**src/rtl/wb_pipelined_regfile_if.sv**
```systemverilog
// Wishbone B4 pipelined-mode bus bundle for wb_pipelined_regfile.
// Signal names are from the slave's point of view.
interface wb_pipelined_regfile_if #(
    parameter int ADDR_WIDTH = 4,
    parameter int DATA_WIDTH = 32,
    parameter int SEL_WIDTH  = 4
);
    logic                  cyc_i;
    logic                  stb_i;
    logic                  we_i;
    logic [ADDR_WIDTH-1:0] adr_i;
    logic [DATA_WIDTH-1:0] dat_i;
    logic [SEL_WIDTH-1:0]  sel_i;
    logic [DATA_WIDTH-1:0] dat_o;
    logic                  ack_o;
    logic                  err_o;
    logic                  stall_o;

    modport slave (
        input  cyc_i, stb_i, we_i, adr_i, dat_i, sel_i,
        output dat_o, ack_o, err_o, stall_o
    );

    modport master (
        output cyc_i, stb_i, we_i, adr_i, dat_i, sel_i,
        input  dat_o, ack_o, err_o, stall_o
    );
endinterface

```
**src/rtl/wb_pipelined_regfile.sv**
```systemverilog
// Wishbone B4 pipelined slave register file with fixed response latency,
// outstanding-request limit, byte-lane writes and error decode.
module wb_pipelined_regfile #(
    parameter int                      ADDR_WIDTH      = 4,
    parameter int                      DATA_WIDTH      = 32,
    parameter int                      GRANULE         = 8,
    parameter int                      REGISTER_NUM    = 16,
    parameter int                      LATENCY         = 2,
    parameter int                      MAX_OUTSTANDING = 2,
    parameter logic [REGISTER_NUM-1:0] RO_MASK         = '0
) (
    input  logic                   clk_i,
    input  logic                   rst_i,
    wb_pipelined_regfile_if.slave  bus
);

    localparam int SEL_WIDTH = DATA_WIDTH / GRANULE;
    localparam int DEPTH     = 1 << ADDR_WIDTH;
    localparam int CNT_W     = $clog2(MAX_OUTSTANDING + 1);

    localparam logic [ADDR_WIDTH:0] REG_LIMIT = (ADDR_WIDTH + 1)'(REGISTER_NUM);
    localparam logic [DEPTH-1:0]    RO_FULL   = DEPTH'(RO_MASK);
    localparam logic [CNT_W-1:0]    CNT_MAX   = CNT_W'(MAX_OUTSTANDING);

    typedef struct packed {
        logic                  valid;
        logic                  err;
        logic [DATA_WIDTH-1:0] data;
    } resp_t;

    logic [DATA_WIDTH-1:0] regs_q [REGISTER_NUM];
    resp_t                 resp_q [LATENCY];
    resp_t                 resp_d [LATENCY];
    logic [CNT_W-1:0]      count_q, count_d;

    logic                  emit, stall, accept, ack, req_err, wr_ok;
    logic [DATA_WIDTH-1:0] rd_data, lane_mask;

    // The tail stage is the response on the bus; dropping cyc_i suppresses it at once.
    assign emit   = bus.cyc_i & resp_q[LATENCY-1].valid;
    assign stall  = bus.cyc_i & (count_q == CNT_MAX) & ~emit;
    assign accept = bus.cyc_i & bus.stb_i & ~stall;
    assign ack    = emit & ~resp_q[LATENCY-1].err;

    assign bus.stall_o = stall;
    assign bus.ack_o   = ack;
    assign bus.err_o   = emit & resp_q[LATENCY-1].err;
    assign bus.dat_o   = ack ? resp_q[LATENCY-1].data : '0;

    // NOTE: every signal driven in always_comb gets a value on all paths first, so no latch is inferred.
    always_comb begin
        req_err   = ({1'b0, bus.adr_i} >= REG_LIMIT) | (bus.we_i & RO_FULL[bus.adr_i]);
        rd_data   = '0;
        lane_mask = '0;
        for (int i = 0; i < REGISTER_NUM; i++) begin
            if (bus.adr_i == ADDR_WIDTH'(i)) rd_data = regs_q[i];
        end
        for (int k = 0; k < SEL_WIDTH; k++) begin
            lane_mask[k*GRANULE +: GRANULE] = {GRANULE{bus.sel_i[k]}};
        end
    end

    assign wr_ok = accept & bus.we_i & ~req_err;

    // Read data is captured at accept, so only successful reads carry a non-zero payload.
    always_comb begin
        resp_d[0] = '{valid: accept,
                      err:   accept & req_err,
                      data:  (accept & ~bus.we_i & ~req_err) ? rd_data : '0};
        for (int i = 1; i < LATENCY; i++) begin
            resp_d[i] = resp_q[i-1];
        end
        if (!bus.cyc_i) begin
            for (int i = 0; i < LATENCY; i++) begin
                resp_d[i] = '0;
            end
        end
    end

    always_comb begin
        count_d = count_q;
        if (!bus.cyc_i) begin
            count_d = '0;
        end else if (accept && !emit) begin
            count_d = count_q + CNT_W'(1);
        end else if (emit && !accept) begin
            count_d = count_q - CNT_W'(1);
        end
    end

    // NOTE: state registers use non-blocking assignments so every flop samples pre-edge values.
    always_ff @(posedge clk_i or negedge rst_i) begin
        if (!rst_i) begin
            count_q <= '0;
            for (int i = 0; i < LATENCY; i++) begin
                resp_q[i] <= '0;
            end
            // NOTE: the register file is reset because software relies on it reading zero after reset.
            for (int i = 0; i < REGISTER_NUM; i++) begin
                regs_q[i] <= '0;
            end
        end else begin
            count_q <= count_d;
            for (int i = 0; i < LATENCY; i++) begin
                resp_q[i] <= resp_d[i];
            end
            for (int i = 0; i < REGISTER_NUM; i++) begin
                if (wr_ok && bus.adr_i == ADDR_WIDTH'(i)) begin
                    regs_q[i] <= (regs_q[i] & ~lane_mask) | (bus.dat_i & lane_mask);
                end
            end
        end
    end

endmodule

```
**src/flat_wrapper.sv**
```systemverilog
// flat-port wrapper written by rule: the top's interface ports become plain ports
module wb_pipelined_regfile_flat 
#(
    parameter int                      ADDR_WIDTH      = 4,
    parameter int                      DATA_WIDTH      = 32,
    parameter int                      GRANULE         = 8,
    parameter int                      REGISTER_NUM    = 16,
    parameter int                      LATENCY         = 2,
    parameter int                      MAX_OUTSTANDING = 2,
    parameter logic [REGISTER_NUM-1:0] RO_MASK         = '0
)
  (clk_i, rst_i, bus_cyc_i, bus_stb_i, bus_we_i, bus_adr_i, bus_dat_i, bus_sel_i, bus_dat_o, bus_ack_o, bus_err_o, bus_stall_o);
  wb_pipelined_regfile_if #(.ADDR_WIDTH(ADDR_WIDTH), .DATA_WIDTH(DATA_WIDTH), .SEL_WIDTH((4))) bus_i ();
  input  logic clk_i;
  input  logic rst_i;
  input wire logic [$bits(bus_i.cyc_i)-1:0] bus_cyc_i;
  input wire logic [$bits(bus_i.stb_i)-1:0] bus_stb_i;
  input wire logic [$bits(bus_i.we_i)-1:0] bus_we_i;
  input wire logic [$bits(bus_i.adr_i)-1:0] bus_adr_i;
  input wire logic [$bits(bus_i.dat_i)-1:0] bus_dat_i;
  input wire logic [$bits(bus_i.sel_i)-1:0] bus_sel_i;
  output wire logic [$bits(bus_i.dat_o)-1:0] bus_dat_o;
  output wire logic [$bits(bus_i.ack_o)-1:0] bus_ack_o;
  output wire logic [$bits(bus_i.err_o)-1:0] bus_err_o;
  output wire logic [$bits(bus_i.stall_o)-1:0] bus_stall_o;
  assign bus_i.cyc_i = bus_cyc_i;
  assign bus_i.stb_i = bus_stb_i;
  assign bus_i.we_i = bus_we_i;
  assign bus_i.adr_i = bus_adr_i;
  assign bus_i.dat_i = bus_dat_i;
  assign bus_i.sel_i = bus_sel_i;
  assign bus_dat_o = bus_i.dat_o;
  assign bus_ack_o = bus_i.ack_o;
  assign bus_err_o = bus_i.err_o;
  assign bus_stall_o = bus_i.stall_o;
  wb_pipelined_regfile #(.ADDR_WIDTH(ADDR_WIDTH), .DATA_WIDTH(DATA_WIDTH), .GRANULE(GRANULE), .REGISTER_NUM(REGISTER_NUM), .LATENCY(LATENCY), .MAX_OUTSTANDING(MAX_OUTSTANDING), .RO_MASK(RO_MASK)) u_core (.clk_i(clk_i), .rst_i(rst_i), .bus(bus_i));
endmodule
```
**config.mk**
```make
export PLATFORM = ihp-sg13g2
export DESIGN_NAME = wb_pipelined_regfile_flat
export DESIGN_NICKNAME = d
export VERILOG_FILES = /design/src/rtl/wb_pipelined_regfile_if.sv /design/src/rtl/wb_pipelined_regfile.sv /design/src/flat_wrapper.sv
export SDC_FILE = /design/constraint.sdc
export NUM_CORES = 1
export LEC_CHECK = 0
export ABC_AREA = 1
export BUFFER_PORTS_ARGS = -buffer_cell sg13g2_buf_2
export CAP_MARGIN = 20
export CORE_MARGIN = 20
export CORE_UTILIZATION = 50
export DETAILED_ROUTE_END_ITERATION = 12
export PLACE_DENSITY = 0.82
export SETUP_SLACK_MARGIN = 0.1
export SKIP_CTS_REPAIR_TIMING = 1
export SLEW_MARGIN = 20
export SYNTH_ARGS = -nofsm -noshare
export SYNTH_HDL_FRONTEND = slang
export SYNTH_SLANG_ARGS = --single-unit
```
**constraint.sdc**
```tcl
create_clock -name clk_i -period 1.45 [get_ports clk_i]
set_clock_uncertainty 0.05 [all_clocks]
set_input_delay 0.435 -clock clk_i [delete_from_list [all_inputs] [get_ports clk_i]]
set_output_delay 0.435 -clock clk_i [all_outputs]
set_load 0.1 [all_outputs]
```
After elaboration in Yosys (flattened, before gate mapping)
Memory sizes are Yosys's and may differ from the RTL's.
Cells that the tools add are included.
- order comparisons: 1
- reductions and logical operators: 21
- eq/ne operators: 17
- $add $sub $neg: 2
- bitwise gates (word level): 52
- mux-type cells: 23
- operator list (cell ; count):
    32-bit 2-to-1 mux ; 18
    32-bit bitwise AND ; 17
    32-bit bitwise OR ; 16
    68-bit 2-to-1 mux ; 1
    4-bit == test, second input constant ; 8
    32-bit NOT ; 1
    1-bit logical AND ; 18
    4-bit by 3-bit == test with 1-bit output, second input constant ; 4
    1-bit bitwise AND ; 13
    4-bit by 2-bit == test with 1-bit output, second input constant ; 2
    2-bit 2-to-1 mux ; 3
    4-bit by 5-bit < comparator with 1-bit output, second input constant ; 1
    1-bit NOT ; 5
    4-bit by 1-bit == test with 1-bit output, second input constant ; 1
    4-bit logical NOT ; 1
    3-bit by 1-bit inequality test with 1-bit output, second input constant ; 1
    2-bit by 1-bit adder with 2-bit output, second input constant ; 1
    2-bit == test, second input constant ; 1
    1-bit logical NOT ; 2
    2-bit by 1-bit subtractor with 2-bit output, second input constant ; 1
    1-bit 2-to-1 mux ; 1
- logic and storage cells: 140
- register bits after elaboration: 582
- output and inout port bits: 35
- input bits: 45
- memories: 1
- ROM bits: 16
- memory list (name ; words ; width ; rd ports ; clocked after memory_dff ; write ports ; RTL line ; RTL):
    (name not given) ; 16 ; 1 ; 1 ; 0 ; 0 ; wb_pipelined_regfile.sv:52 ; req_err = ({1'b0, bus.adr_i} >= REG_LIMIT) | (bus.we_i & RO_FULL[bus.adr_i]);

Depth between registers and ports, before layout
Gate-level depths: netlist (run 1).
- depth in word-level cells: 19
- mapped depth: 12
- mapped depth without buffers: 9

Worst setup path before layout (run 1)
Ideal clock, no wire load.
- kind: input port to output port
- start point: in bus_cyc_i
- end point: out bus_dat_o[10]
- path buffers: 3
- stages: 5
- arrival time: 1.404 ns
- required time: 0.965 ns
- slack: -0.439 ns
- cell sequence: buf_8 nand2_1 buf_1 buf_1 nor2b_1
- longest elaborated chain between the ends: 3
- ends and longest elaborated chain (item ; RTL line ; RTL):
    start, declared ; flat_wrapper.sv:16 ; input wire logic [$bits(bus_i.cyc_i)-1:0] bus_cyc_i;
    1-bit bitwise AND ; wb_pipelined_regfile.sv:40 ; assign emit = bus.cyc_i & resp_q[LATENCY-1].valid;
    1-bit bitwise AND ; wb_pipelined_regfile.sv:43 ; assign ack = emit & ~resp_q[LATENCY-1].err;
    32-bit 2-to-1 mux ; wb_pipelined_regfile.sv:48 ; assign bus.dat_o = ack ? resp_q[LATENCY-1].data : '0;
    end, declared ; flat_wrapper.sv:22 ; output wire logic [$bits(bus_i.dat_o)-1:0] bus_dat_o;
Every way passes these cells.

Worst setup path after layout (run 1)
- start point: in bus_cyc_i
- end point: out bus_dat_o[28]
The elaborated chain is that of the path after synthesis.

==> results.toml, run 1 <==
[setup_path]
critPathCapture = "bus_dat_o[28]"
cp.required_ns = 0.97
critPathTopFamily = "buffers and inverters"
ff2ff_path_depth = 13
arrival_ns = 1.09
crit_type = "primary input to primary output"
crit_path_max_incr_delay_ns = 0.12
path_depth = 7
cp-start-kind = "primary input"
path_buf_inv = 5
path_max_fanout = 6
startpoint = "bus_cyc_i"
rrSetupSlack_ns = -0.12
slowest_stage = "nor2b_2"
timing.rr.start = "u_core.resp_q[33]"
crit_chain = "buf_4 > buf_8 > nand2_2 > buf_8 > buf_4 > nor2b_2 > buf_16"
reg2reg_to = "u_core.regs_q[394]"
end_kind = "primary output"

[final_layout]
finalNonFillerCells = 4481
drive_gt1_frac = 0.246
fin_nets = 4518
stdcell_area_mm2 = 0.0717
areaGrowthSynthToFinish_pct = 25.7

[routing]
drc_errors = 0
wl_metal3_mm = 64.6
vias = 32200
dr_wl_metal4_mm = 19.8
wl_metal2_mm = 70.7
initialDrtViolationCount = 3395
detail-route-antenna-nets = 0
dr.pass1.iters = 5
routedWlPerCell_um = 34.8
viasPerCell = 7.18
drt-total-wl_mm = 156

[power]
p_leak_nw = 3280
ir_worst_vdd_v = 0.0172
total_power_mw = 42.4
power.density_mw_per_mm2 = 592

[synth]
synth.most_common_cell = "nand2_1"
syn_nets = 3829
synth_top_area_frac = 0.498
ys_seq_elements = 580
ys_top_cells_by_count = "1656 x nand2_1, 580 x dfrbpq_1, 513 x nand4_1"
syn_inst = 3784
synth_area_leader_cell = "dfrbpq_1"
synth_cell_type_count = 22
ys_seq_area_frac = 0.498
yosys-top-cells-area = "dfrbpq_1 50%, nand2_1 21%, nand4_1 9.8%"
synth-main-ff-cell = "dfrbpq_1"
ys_warn_count = 1
synth_area_per_cell_um2 = 15.1
synth_area_mm2 = 0.0570

[status]
violations = "fanout limit, setup timing"
status = "complete, but fails checks"

[global_route]
grt_max_degree = 17
grtUsageTotal = 0.125
grt_first_pass_wirelength_mm = 210
grt_overflow_total = 0
grt_pass1_vias = 28700
antenna_found_initial = 0

[floorplan]
dieWidth_um = 378
ios = 80
initial_utilization = 0.508
dieArea_mm2 = 0.143
core_area_mm2 = 0.112
die_h_um = 378
rows = 88
tap_cells = 0

[timing]
final.setup.worst_slack_ns = -0.123
fmax_mhz = 636
slew_headroom = 0.886
hold_viol_final = 0
timing.final.crit_period_ns = 1.57
drv_slew = 0
rsz0062_at_grt = "true"
drv_fanout = 1
setup_viol = 205
min_period_over_period = 1.08
setup_tns_ns = -6.55
max_slew.worst_pin.slew_ns = 0.286

[cts]
htree_levels = 4
clk_path_buf_depth = 3
root_buffer = "buf_16"
cts.sinks = 580
clk_pin_slew_ns = 0.02
clk_latency_ns = 0.34
cts_tree = "built"
cts_buffers = 90

[placed_design]
preCtsSetupSlack_ns = -0.427
gp_congestion = 0.506
post_dp_cell_area_mm2 = 0.0638
post-dp-hpwl_mm = 105
io_buffers = 78
dp_cells = 4338

[worst_hold_path]
min_from = "u_core.resp_q[59]"
hold_class = "register to register"

[run]
drv_cap = 0
## worst min path at each step
stage / endpoint / slack, ns / cells after the start
final: u_core.resp_q[25] / 0.22 / 2
after global routing: u_core.regs_q[143] / 0.21 / 3
after CTS: u_core.regs_q[134] / 0.17 / 3
after detailed placement: u_core.resp_q[33] / 0.20 / 2
after global placement: u_core.resp_q[33] / 0.19 / 2
after floorplan: u_core.resp_q[0] / 0.19 / 2
## final cells by class
type,count,area (um2)
diodes,2,10.9
clock buffers,97,4400
clock inverters,1,10.9
fillers,4849,40500
inverters,46,272
multi-input cells,2735,23700
flip-flops and latches,580,28400
tie cells,1,7.26
repair buffers,1019,14900
## metal layers
metal	part of all wire	global-route usage	vias up
Metal5	0.0069	0.000404	-
Metal4	0.13	0.0102	97
Metal3	0.41	0.198	2659
Metal2	0.45	0.301	15100
Metal1	-	-	14400
## tightest hold or removal path, cell delays in order, from the launching register on
cell and delay (ns):
dfrbpq_1 0.16, nand2_1 0.04, inv_1 0.03
## kinds of logic (layout without fill, tap and decap cells)
logic type / after synthesis / count (layout) / share of synthesized area
simple gates: 2730 / 2730 / 0.392
flops: 580 / 580 / 0.498
buf+inv: 468 / 1163 / 0.108
compound gates: 3 / 3 / 0.000477
xor+xnor: 2 / 2 / 0.000509
other cells: 1 / 3 / 0.000127
## sequential cells by signal, indices dropped and copies added, names as in the netlist
name / cells
u_core.regs_q: 512
u_core.resp_q: 66
u_core.count_q: 2
## through the flow
step                hold slack (ns)   util
floorplan                     0.190      -
global placement              0.194  0.568
detailed placement            0.200  0.568
CTS                           0.172  0.608
global route                  0.212  0.639
finish                        0.220  0.639
## power by group
group,internal [mW],total [mW],switching (mW)
clock network,9.72,14.7,5.00
logic,1.61,3.63,2.03
registers,23.5,24.1,0.595
total,34.8,42.4,7.62
## cells in the final DEF, fill, tap and decap left out, drive strengths merged
master        n
nor2b        56
a21oi         1
dfrbpq      580
o21ai         2
tielo         1
inv          47
nor2        193
antennanp     2
xnor2         1
xor2          1
nand2      1665
buf        1116
and2          1
nand4       513
nand3       302
No activity file was read; power rests on OpenSTA's default activity.
==> inputs of run 2 (changes only) <==
--- a/config.mk
+++ b/config.mk
@@ -12,7 +12,6 @@
 export CORE_UTILIZATION = 50
 export DETAILED_ROUTE_END_ITERATION = 12
 export PLACE_DENSITY = 0.82
-export SETUP_SLACK_MARGIN = 0.1
 export SKIP_CTS_REPAIR_TIMING = 1
 export SLEW_MARGIN = 20
 export SYNTH_ARGS = -nofsm -noshare
==> results.toml, run 2 (synthesis results as in run 1) <==
[status]
status = "complete, but fails checks"
violations = "fanout limit, setup timing"

[worst_hold_path]
hold_class = "register to register"
holdPathStages = 2
min_to = "u_core.resp_q[3]"
min_from = "u_core.resp_q[37]"

[floorplan]
rows = 88
initial_utilization = 0.508
tap_cells = 0
dieWidth_um = 378
core_area_mm2 = 0.112
die_h_um = 378
ios = 80
dieArea_mm2 = 0.143

[timing]
max_slew.worst_pin.slew_ns = 0.320
hold_viol_final = 0
timing.final.crit_period_ns = 1.57
drv_slew = 0
slew_headroom = 0.872
rsz0062_at_grt = "true"
final.setup.worst_slack_ns = -0.121
fmax_mhz = 637
setup_viol = 95
min_period_over_period = 1.08
drv_fanout = 1
fin_hold_ws_ns = 0.204

[final_layout]
largestRegisters = "u_core.regs_q: 512 flops, u_core.resp_q: 66 flops, u_core.count_q: 2 flops"
finalNonFillerCells = 4452
fin_nets = 4490
final_cell_mix = "1494 x nand2_1, 577 x dfrbpq_1, 513 x nand4_1"
stdcell_area_mm2 = 0.0699
drive_gt1_frac = 0.202
largest_register_ffs = 512
layout_commonest_cell = "nand2_1"
max_flop_register = "u_core.regs_q"
fin_util = 0.623
areaGrowthSynthToFinish_pct = 22.6

[setup_path]
crit_type = "primary input to primary output"
cp-start-kind = "primary input"
crit_path_max_incr_delay_ns = 0.12
slowest_stage = "buf_8"
rrSetupSlack_ns = -0.04
ff2ff_path_depth = 15
crit_top_cell = "buf_8"
crit_chain = "buf_8 > buf_8 > nand2_2 > buf_8 > buf_8 > nor2b_2 > buf_16"
end_kind = "primary output"
cp.required_ns = 0.97
reg2reg_to = "u_core.regs_q[365]"
path_max_fanout = 7
arrival_ns = 1.09
timing.rr.start = "u_core.resp_q[33]"

[cts]
cts_buffers = 90
clk_pin_slew_ns = 0.02
clk_path_buf_depth = 3
cts_tree = "built"
htree_levels = 4
cts.sinks = 580
root_buffer = "buf_16"
clk_latency_ns = 0.34

[routing]
initialDrtViolationCount = 2356
routedWlPerCell_um = 31.3
dr_wl_metal4_mm = 12.9
wl_metal3_mm = 60.0
detail-route-antenna-nets = 0
drc_errors = 0
dr.pass1.iters = 5
vias = 30300
wl_metal2_mm = 66.0
drt-total-wl_mm = 140
viasPerCell = 6.80

[global_route]
grtUsagemetal2 = 0.294
grt-busiest-layer = "Metal2"
grt_overflow_total = 0
use_metal3 = 0.190
grt_first_pass_wirelength_mm = 205
grt_pass1_vias = 28300
use_metal4 = 0.0110
antenna_found_initial = 2
grtUsageTotal = 0.121
grt_max_degree = 17

[placed_design]
gp_congestion = 0.514
post_dp_cell_area_mm2 = 0.0636
post-dp-hpwl_mm = 103
dp_cells = 4335
io_buffers = 78

[power]
p_leak_nw = 3300
power.density_mw_per_mm2 = 599
ir_worst_vdd_v = 0.0499

[run]
drv_cap = 0
## run 2: critical path: cells and delay by family
| kind | cells | cell delay [ns] |
|---|---|---|
| simple gates | 2 | 0.20 |
| buf+inv | 5 | 0.45 |
## run 2: final cells by class
type,count,area (um2)
antenna,1,5.44
clock buffer,97,4400
clock inverter,1,10.9
fill,5177,42300
inverter,46,274
multi-input combinational,2735,23200
sequential,580,28400
tie,1,7.26
timing repair buffer,991,13600
## run 2: layer usage
metal | part of all wire | up-vias
Metal1 | - | 14300
Metal2 | 0.47 | 14100
Metal3 | 0.43 | 1844
Metal4 | 0.092 | 62
Metal5 | 0.0043 | -
## run 2: report_power, final
group          switching [mW]  internal (mW)
sequential              0.529           23.5
clock                    4.93           9.71
combinational            1.86           1.40
total                    7.32           34.6
## run 2: worst max path at each step
stage / startpoint / endpoint / cells after the start
finish: bus_cyc_i / bus_dat_o[19] / 7
global route: u_core.resp_q[33] / bus_dat_o[19] / 5
detailed placement: bus_cyc_i / u_core.regs_q[162] / 13
floorplan: bus_cyc_i / bus_dat_o[21] / 5
global placement: bus_adr_i[2] / u_core.resp_q[65] / 12
CTS: u_core.count_q[0] / u_core.regs_q[162] / 12
## run 2: through the flow
stage,setup TNS [ns],power [mW],worst slack [ns]
2_1_floorplan,-2.12,25.6,-0.0778
3_3_place_gp,-118.93,26.8,-0.295
3_5_place_dp,-178.50,27.0,-0.661
4_1_cts,-28.77,41.4,-0.374
5_1_grt,-35.95,42.7,-0.188
6_report,-3.79,41.9,-0.121
==> inputs of run 3 (changes only) <==
--- a/config.mk
+++ b/config.mk
@@ -12,6 +12,7 @@
 export CORE_UTILIZATION = 50
 export DETAILED_ROUTE_END_ITERATION = 12
 export PLACE_DENSITY = 0.82
+export RECOVER_POWER = 50
 export SKIP_CTS_REPAIR_TIMING = 1
 export SLEW_MARGIN = 20
 export SYNTH_ARGS = -nofsm -noshare
==> results.toml, run 3 (synthesis results as in run 1) <==
[floorplan]
core_area_mm2 = 0.112
die_h_um = 378
dieArea_mm2 = 0.143
initial_utilization = 0.508
rows = 88
tap_cells = 0
ios = 80
dieWidth_um = 378

[routing]
detail-route-antenna-nets = 0
wl_metal2_mm = 65.3
dr_wl_metal4_mm = 13.5
drc_errors = 0
vias = 30300
viasPerCell = 6.80
initialDrtViolationCount = 2334
wl_metal3_mm = 59.8
drt-total-wl_mm = 139
dr.max_layer_used = "Metal5"
routedWlPerCell_um = 31.3
dr.pass1.iters = 5

[timing]
setup_viol = 104
final.setup.worst_slack_ns = -0.121
min_period_over_period = 1.08
slew_headroom = 0.873
max_slew.worst_pin.slew_ns = 0.319
drv_slew = 0
timing.final.crit_period_ns = 1.57
hold_viol_final = 0
rsz0062_at_grt = "true"
fmax_mhz = 636
drv_fanout = 1
setup_tns_ns = -3.84

[cts]
clk_path_buf_depth = 3
clk_pin_slew_ns = 0.02
cts_buffers = 90
htree_levels = 4
root_buffer = "buf_16"
clk_latency_ns = 0.34
cts_tree = "built"
cts.sinks = 580

[global_route]
grt_pass1_vias = 28300
grtUsageTotal = 0.121
grt_max_degree = 17
grt_first_pass_wirelength_mm = 205
antenna_found_initial = 2
grt_overflow_total = 0

[setup_path]
arrival_ns = 1.09
timing.rr.start = "u_core.resp_q[33]"
cp-start-kind = "primary input"
crit_path_max_incr_delay_ns = 0.12
rrSetupSlack_ns = -0.04
reg2reg_to = "u_core.regs_q[482]"
path_max_fanout = 7
ff2ff_path_depth = 14
crit_type = "primary input to primary output"
end_kind = "primary output"
startpoint = "bus_cyc_i"
crit_chain = "buf_8 > buf_8 > nand2_2 > buf_8 > buf_8 > nor2b_2 > buf_16"
cp.required_ns = 0.97
slowest_stage = "buf_8"
crit_top_cell = "buf_8"
critPathCapture = "bus_dat_o[19]"

[power]
p_sw_mw = 7.29
comb_power_share = 0.076
power_frac_clock = 0.350
switching_share = 0.174
p_leak_nw = 3310
pwr-share-seq = 0.574
ir_worst_vdd_v = 0.0498
p_int_mw = 34.5
power.density_mw_per_mm2 = 602

[final_layout]
largest_register_ffs = 512
areaGrowthSynthToFinish_pct = 21.8
fin_nets = 4490
finalNonFillerCells = 4451
n_antenna_cell = 0
fin_util = 0.619
drive_gt1_frac = 0.191
max_flop_register = "u_core.regs_q"
largestRegisters = "u_core.regs_q: 512 flops, u_core.resp_q: 66 flops, u_core.count_q: 2 flops"
final_cell_mix = "1494 x nand2_1, 577 x dfrbpq_1, 513 x nand4_1"
layout_commonest_cell = "nand2_1"
n_fill_cell = 5227

[placed_design]
gp_congestion = 0.514
dp_cells = 4335
post-dp-hpwl_mm = 103
io_buffers = 78

[status]
status = "complete, but fails checks"
violations = "fanout limit, setup timing"

[run]
drv_cap = 0

[worst_hold_path]
hold_class = "register to register"
run 3: cell count changes in the layout (fill, tap and decap cells not counted):
cell,delta
antennanp,-1
buf_8,-21
buf_2,-22
buf_1,+49
buf_4,-6
run 3: metrics by stage:
stage	area (um2)	setup slack (ns)	hold slack, ns	power [mW]
floorplan	57300	-0.0778	0.190	25.6
global placement	63500	-0.295	0.192	26.8
detailed placement	63600	-0.661	0.196	27.0
CTS	68000	-0.374	0.203	41.4
global route	69500	-0.188	0.218	42.6
finish	69500	-0.121	0.204	41.8
run 3: area by class of cell:
class | instances | area, um2 | share of cell area
clock buffer | 97 | 4400 | 0.0633
inverter | 46 | 274 | 0.00394
timing repair buffer | 991 | 13200 | 0.190
sequential | 580 | 28400 | 0.409
multi-input combinational | 2735 | 23200 | 0.333
tie | 1 | 7.26 | 0.000104
clock inverter | 1 | 10.9 | 0.000157
run 3: worst min path at each step:
| stage | slack (ns) | start | depth (start not counted) | endpoint |
|---|---|---|---|---|
| 6_report | 0.20 | u_core.resp_q[37] | 2 | u_core.resp_q[3] |
| 5_1_grt | 0.22 | u_core.resp_q[37] | 2 | u_core.resp_q[3] |
| 4_1_cts | 0.20 | u_core.resp_q[62] | 2 | u_core.resp_q[28] |
| 3_5_place_dp | 0.20 | u_core.resp_q[62] | 2 | u_core.resp_q[28] |
| 3_3_place_gp | 0.19 | u_core.resp_q[67] | 2 | u_core.resp_q[33] |
| 2_1_floorplan | 0.19 | u_core.resp_q[34] | 2 | u_core.resp_q[0] |
run 3: power by group through the flow:
stage	sequential, mW	clock, mW	combinational (mW)
floorplan	23.9	0	1.70
global placement	24.0	0	2.79
detailed placement	24.1	0	2.90
CTS	23.9	14.5	2.95
global route	24.1	15.1	3.45
finish	24.0	14.6	3.19
run 3: metal layers:
layer | up-vias | global-route usage
Metal3 | 1968 | 0.190
Metal1 | 14300 | -
Metal5 | - | 0
Metal4 | 106 | 0.0110
Metal2 | 13900 | 0.294
run 3: worst max-delay path: cells and delay by family:
family | cells | cell delay, ns
buffers and inverters | 5 | 0.45
AND/OR/NAND/NOR | 2 | 0.20
